--- src/rtl/ex_stage.sv ---
// RV32I execute stage: ALU, branch resolution and the EX/MEM pipeline register.
// Stall holds the register, flush turns the next load into a bubble (flush wins).
module ex_stage #(
  parameter int XLEN       = 32,
  parameter int REG_ADDR_W = 5
) (
  input  logic                  clk,
  input  logic                  rst_n,
  input  logic                  in_valid,
  input  logic                  stall,
  input  logic                  flush,
  input  logic [3:0]            alu_ctrl,
  input  logic                  is_branch,
  input  logic [2:0]            funct3,
  input  logic [XLEN-1:0]       op_a,
  input  logic [XLEN-1:0]       op_b,
  input  logic [XLEN-1:0]       pc,
  input  logic [XLEN-1:0]       imm,
  input  logic [REG_ADDR_W-1:0] rd_in,
  input  logic                  reg_write_in,
  output logic                  exm_valid,
  output logic [XLEN-1:0]       exm_result,
  output logic [REG_ADDR_W-1:0] exm_rd,
  output logic                  exm_reg_write,
  output logic                  exm_zero,
  output logic                  exm_branch_taken,
  output logic [XLEN-1:0]       exm_branch_target,
  output logic                  exm_illegal
);

  typedef enum logic [3:0] {
    ALU_AND  = 4'b0000,
    ALU_OR   = 4'b0001,
    ALU_ADD  = 4'b0010,
    ALU_SUB  = 4'b0110,
    ALU_SLT  = 4'b0111,
    ALU_XOR  = 4'b1000,
    ALU_SLL  = 4'b1001,
    ALU_SLTU = 4'b1010,
    ALU_SRL  = 4'b1011,
    ALU_SRA  = 4'b1100
  } alu_op_e;

  logic [XLEN-1:0] alu_result;
  logic            alu_bad;
  logic            br_cond;
  logic            br_bad;
  logic [4:0]      shamt;

  assign shamt = op_b[4:0];

  // NOTE: every always_comb output gets a default first so no path can infer a latch.
  always_comb begin
    alu_result = '0;
    alu_bad    = 1'b0;
    case (alu_ctrl)
      ALU_AND:  alu_result = op_a & op_b;
      ALU_OR:   alu_result = op_a | op_b;
      ALU_ADD:  alu_result = op_a + op_b;
      ALU_SUB:  alu_result = op_a - op_b;
      ALU_XOR:  alu_result = op_a ^ op_b;
      ALU_SLT:  alu_result = {{(XLEN-1){1'b0}}, ($signed(op_a) < $signed(op_b))};
      ALU_SLTU: alu_result = {{(XLEN-1){1'b0}}, (op_a < op_b)};
      ALU_SLL:  alu_result = op_a << shamt;
      ALU_SRL:  alu_result = op_a >> shamt;
      ALU_SRA:  alu_result = $unsigned($signed(op_a) >>> shamt);
      // Undefined or unknown codes fall here, including X.
      default:  alu_bad = 1'b1;
    endcase
  end

  // Branches are resolved from the comparison the decoder already selected.
  always_comb begin
    br_cond = 1'b0;
    br_bad  = 1'b0;
    case (funct3)
      3'b000:          br_cond = (alu_result == '0);
      3'b001:          br_cond = (alu_result != '0);
      3'b100, 3'b110:  br_cond = alu_result[0];
      3'b101, 3'b111:  br_cond = ~alu_result[0];
      default:         br_bad  = 1'b1;
    endcase
  end

  logic take_branch;
  logic illegal_now;

  assign take_branch = in_valid & is_branch & br_cond;
  assign illegal_now = in_valid & (alu_bad | (is_branch & br_bad));

  // NOTE: sequential state uses non-blocking assignments only, so every register samples pre-edge values.
  always_ff @(posedge clk or negedge rst_n) begin
    if (!rst_n) begin
      exm_valid         <= 1'b0;
      exm_result        <= '0;
      exm_rd            <= '0;
      exm_reg_write     <= 1'b0;
      exm_zero          <= 1'b0;
      exm_branch_taken  <= 1'b0;
      exm_branch_target <= '0;
      exm_illegal       <= 1'b0;
    end else if (flush) begin
      exm_valid         <= 1'b0;
      exm_result        <= '0;
      exm_rd            <= '0;
      exm_reg_write     <= 1'b0;
      exm_zero          <= 1'b0;
      exm_branch_taken  <= 1'b0;
      exm_branch_target <= '0;
      exm_illegal       <= 1'b0;
    end else if (!stall) begin
      exm_valid         <= in_valid;
      exm_result        <= alu_result;
      exm_rd            <= rd_in;
      exm_reg_write     <= reg_write_in & in_valid & (rd_in != '0);
      exm_zero          <= (alu_result == '0);
      exm_branch_taken  <= take_branch;
      exm_branch_target <= pc + imm;
      exm_illegal       <= illegal_now;
    end
  end

endmodule

--- config.mk ---
export PLATFORM = ihp-sg13g2
export DESIGN_NAME = ex_stage
export DESIGN_NICKNAME = d
export VERILOG_FILES = /design/src/rtl/ex_stage.sv
export SDC_FILE = /design/constraint.sdc
export NUM_CORES = 1
export LEC_CHECK = 0
export BUFFER_PORTS_ARGS = -buffer_cell sg13g2_buf_2
export CORE_ASPECT_RATIO = 0.75
export CORE_UTILIZATION = 35
export CTS_BUF_LIST = sg13g2_buf_16
export DETAILED_ROUTE_END_ITERATION = 8
export PLACE_DENSITY_LB_ADDON = 0.1
export SYNTH_ARGS = -nofsm -noshare
export SYNTH_HDL_FRONTEND = slang
export SYNTH_SLANG_ARGS = --single-unit
--- constraint.sdc ---
create_clock -name clk -period 3 [get_ports clk]
set_clock_uncertainty 0.2 [all_clocks]
set_input_delay 0 -clock clk [delete_from_list [all_inputs] [get_ports clk]]
set_output_delay 0 -clock clk [all_outputs]
set_load 0.05 [all_outputs]
==> summary.txt <==
Run status
  • Outcome: finished with violations
  • Failing checks: max-fanout violations, negative setup slack

Critical path
  • Setup crit end kind: flop
  • Critical path required time: 2.90 ns
  • Startpoint Class: input pin
  • CP peak stage delay: 0.24 ns
  • Worst R2R Path Depth: 3
  • Crit path kind: input pin to flop
  • Instance count on the critical path: 21
  • Cell Chain, Critical Path: buf_16 -> buf_8 -> buf_8 -> buf_1 -> mux4_1 -> nor2_1 -> nor4_1 -> nor4_1 -> o21ai_1 -> a221oi_1 -> buf_1 -> nand4_1 -> nor4_1 -> nand4_1 -> nor4_2 -> nand4_1 -> buf_4 -> nor4_2 -> and4_1 -> nor2_1 -> or4_1
  • Crit-path slowest cell: buf_1
  • CP arrival: 3.01 ns
  • Crit Path Max Fanout: 7
  • Worst Path Buf+Inv: 6
  • Crit path max-delay family: simple AND/OR/NAND/NOR gates

Layout
  • Layout area overhead: 31.0%
  • Antenna Cells: 0
  • Finished Cell Area: 33,300 µm²
  • Filler cell count: 4,681
  • Multi-input logic area: 18,600 µm²
  • Fin nets: 3,026
  • FF+latch area: 3630 µm²
  • Most common cell after layout, fill and taps aside: buf_1
  • Commonest cells after routing, fill and taps aside: buf_1 (581), buf_2 (309), nor2_1 (224)
  • Share of layout cells above drive strength 1: 14.4%

Timing
  • Final Hold Viols: 0
  • Unrepaired setup endpoints after global routing: yes
  • Min Tclk post-route: 3.12 ns
  • FMAX: 321 MHz
  • Worst-Margin Slew: 0.436 ns
  • Pins Over Slew Limit: 0
  • Period utilization: 104%
  • Max-fanout violation count: 1
  • Setup TNS: -0.209 ns
  • Headroom to the max-slew limit: 82.6%
  • # setup viols final: 2
  • Worst Setup Slack, final: -0.117 ns

Job
  • Maxcap violations: 0

GRT
  • First-pass GRT wire length: 131,000 µm
  • Largest net degree at the start of global routing: 17
  • GRT Resource Usage Total: 12.2%
  • Final global-route overflow total: 0
  • Initial antenna violation count: 0
  • Vias in the first global route: 18,200

Die
  • Die width: 346 µm
  • Die area: 92,900 µm²
  • Die Y: 268 µm
  • Core area: 71,600 µm²
  • Tap cells: 0
  • Starting Density: 35.5%
  • Top Ports: 221
  • FP Rows: 61

Route
  • Avg WL per Cell: 31.0 µm
  • Post-route ant nets: 0
  • Vias: 17,800
  • Detailed Routing Iterations Pass 1: 5
  • Initial DRC Count: 998
  • Final WL: 89,500 µm
  • Vias/cell: 6.18
  • DR DRC count: 0

Place
  • Cell Area, Placed: 30,200 µm²
  • RD Place Congestion: 0.593
  • IO Port Bufs: 220
  • Hpwl dp: 75,800 µm

Clock tree
  • Sink Count: 74
  • CTS tree: built
  • Max H-tree Level: 4
  • Clock-pin transition on the worst setup and hold timing paths: 0.02 ns
  • CTS Root Cell: buf_16
  • Clock tree buffer depth: 2
  • Cts bufs inserted: 17
  • Clock Latency Late Sink: 0.22 ns

Synthesis
  • Synth Warn #: 1
  • Synthesized cell area: 25,400 µm²
  • Syn Area/Cell: 12.1 µm²
  • Main synth FF type: dfrbpq_1
  • Post-Synthesis Cells: 2,107
  • Seq/Total Area, Yosys: 14.3%
  • Count of different cell masters after synthesis: 40
  • Synthesized flop and latch total: 74
  • Net count after synthesis: 2,254

Hold path
  • Hold WC Path Type: input pin to flop
  • WHS Path Cells: 4

Power
  • Max VDD drop: 2.85 mV
  • PD cells: 143 nW/µm²
  • Leakage: 2550 nW
  • Total power: 4.76 mW
-- routing by layer --
| metal | up-vias | GRT usage [%] | routed length [µm] |
|---|---|---|---|
| Metal1 | 8997 | - | - |
| Metal3 | 529 | 22.3 | 44800 |
| Metal5 | - | 0.0767 | 254 |
| Metal4 | 10 | 0.479 | 3370 |
| Metal2 | 8280 | 26.0 | 41100 |
-- cells by family (layout without fill, tap and decap cells) --
family          count (synthesis)  after routing  share of synthesized area, %
mux                           150            150                          15.9
buf+inv                       364           1140                          12.8
xor+xnor                      100            100                          5.71
simple gates                  881            881                          29.9
compound gates                538            538                          21.4
flops                          74             74                          14.3
-- worst min-delay path, stage by stage --
cell and delay [ns]:
buf_2 0.08, nor4_1 0.06, and4_1 0.09, or4_1 0.15
-- timing repair --
item,CTS,global route
hold buffers,99,0
pin swaps,23,25
gates resized for setup,17,20
setup buffers,42,15
endpoints found under the setup margin,2,9
endpoints found under the hold margin,56,0
-- cells in the mapped netlist (2+ instances only) --
master,number,share of area (%)
nor3_1,48,1.7
inv_1,69,1.5
nand2_1,214,6.1
or2_1,27,0.96
and4_1,10,0.57
buf_1,193,5.5
and2_1,51,1.8
buf_4,25,1.4
nor2b_1,66,2.4
and3_1,14,0.70
nor4_1,26,1.1
buf_16,2,0.36
a221oi_1,59,3.4
nand2b_1,64,2.3
xor2_1,31,1.8
nand3_1,72,2.6
nand3b_1,9,0.45
buf_2,50,1.8
nand4_1,28,1.2
dfrbpq_1,74,14
nor3_2,3,0.19
or3_1,5,0.25
or4_1,8,0.46
o21ai_1,200,7.1
buf_8,24,2.2
mux4_1,66,9.9
nor2_2,2,0.086
a21oi_1,191,6.8
a21o_1,44,2.2
a22oi_1,43,1.8
nor4_2,5,0.43
nand2_2,2,0.086
xnor2_1,69,3.9
nor2_1,224,6.4
mux2_1,84,6.0
-- power by group --
| group | total (mW) | internal (mW) | switching, mW |
|---|---|---|---|
| Combinational | 2.12 | 0.977 | 1.15 |
| Clock | 1.17 | 0.822 | 0.348 |
| Sequential | 1.46 | 1.43 | 0.0286 |
-- cell type report --
| type | instances | share of cell area [%] |
|---|---|---|
| clock buffers | 17 | 2.32 |
| repair buffers | 1047 | 29.6 |
| inverters | 70 | 1.15 |
| clock inverters | 6 | 0.0981 |
| multi-input cells | 1669 | 56.0 |
| flip-flops and latches | 74 | 10.9 |
-- stage by stage --
| step | hold WS (ns) | instances | utilization [%] | setup slack (ns) |
|---|---|---|---|---|
| detailed placement | -0.0143 | 2711 | 42.2 | -0.586 |
| finish | 0.00201 | 2883 | 46.5 | -0.117 |
| global placement | -0.0153 | 2711 | 42.2 | -0.546 |
| global route | 0.000301 | 2883 | 46.5 | -0.308 |
| floorplan | -0.103 | 2107 | - | 0.277 |
| CTS | 0.00442 | 2874 | 46.2 | -0.0769 |
-- state kept, by name, summed over array words and instances, names as in the netlist --
signal,flops
exm_rd,5
exm_valid,1
exm_zero,1
exm_branch_target,32
exm_illegal,1
exm_reg_write,1
exm_result,32
exm_branch_taken,1
-- final timing paths --
check	to	slack, ns	start
worst max-delay path	exm_branch_taken	-0.12	op_b[0]
worst min-delay path	exm_branch_taken	0.002	funct3[2]
worst max register to register	exm_valid	1.96	exm_valid
worst min register to register	exm_result[14]	0.10	exm_result[14]
max in group asynchronous	exm_branch_target[27]	1.61	rst_n
min in group asynchronous	exm_branch_target[4]	0.20	rst_n
Note: power is estimated with default switching activity, not from simulation.
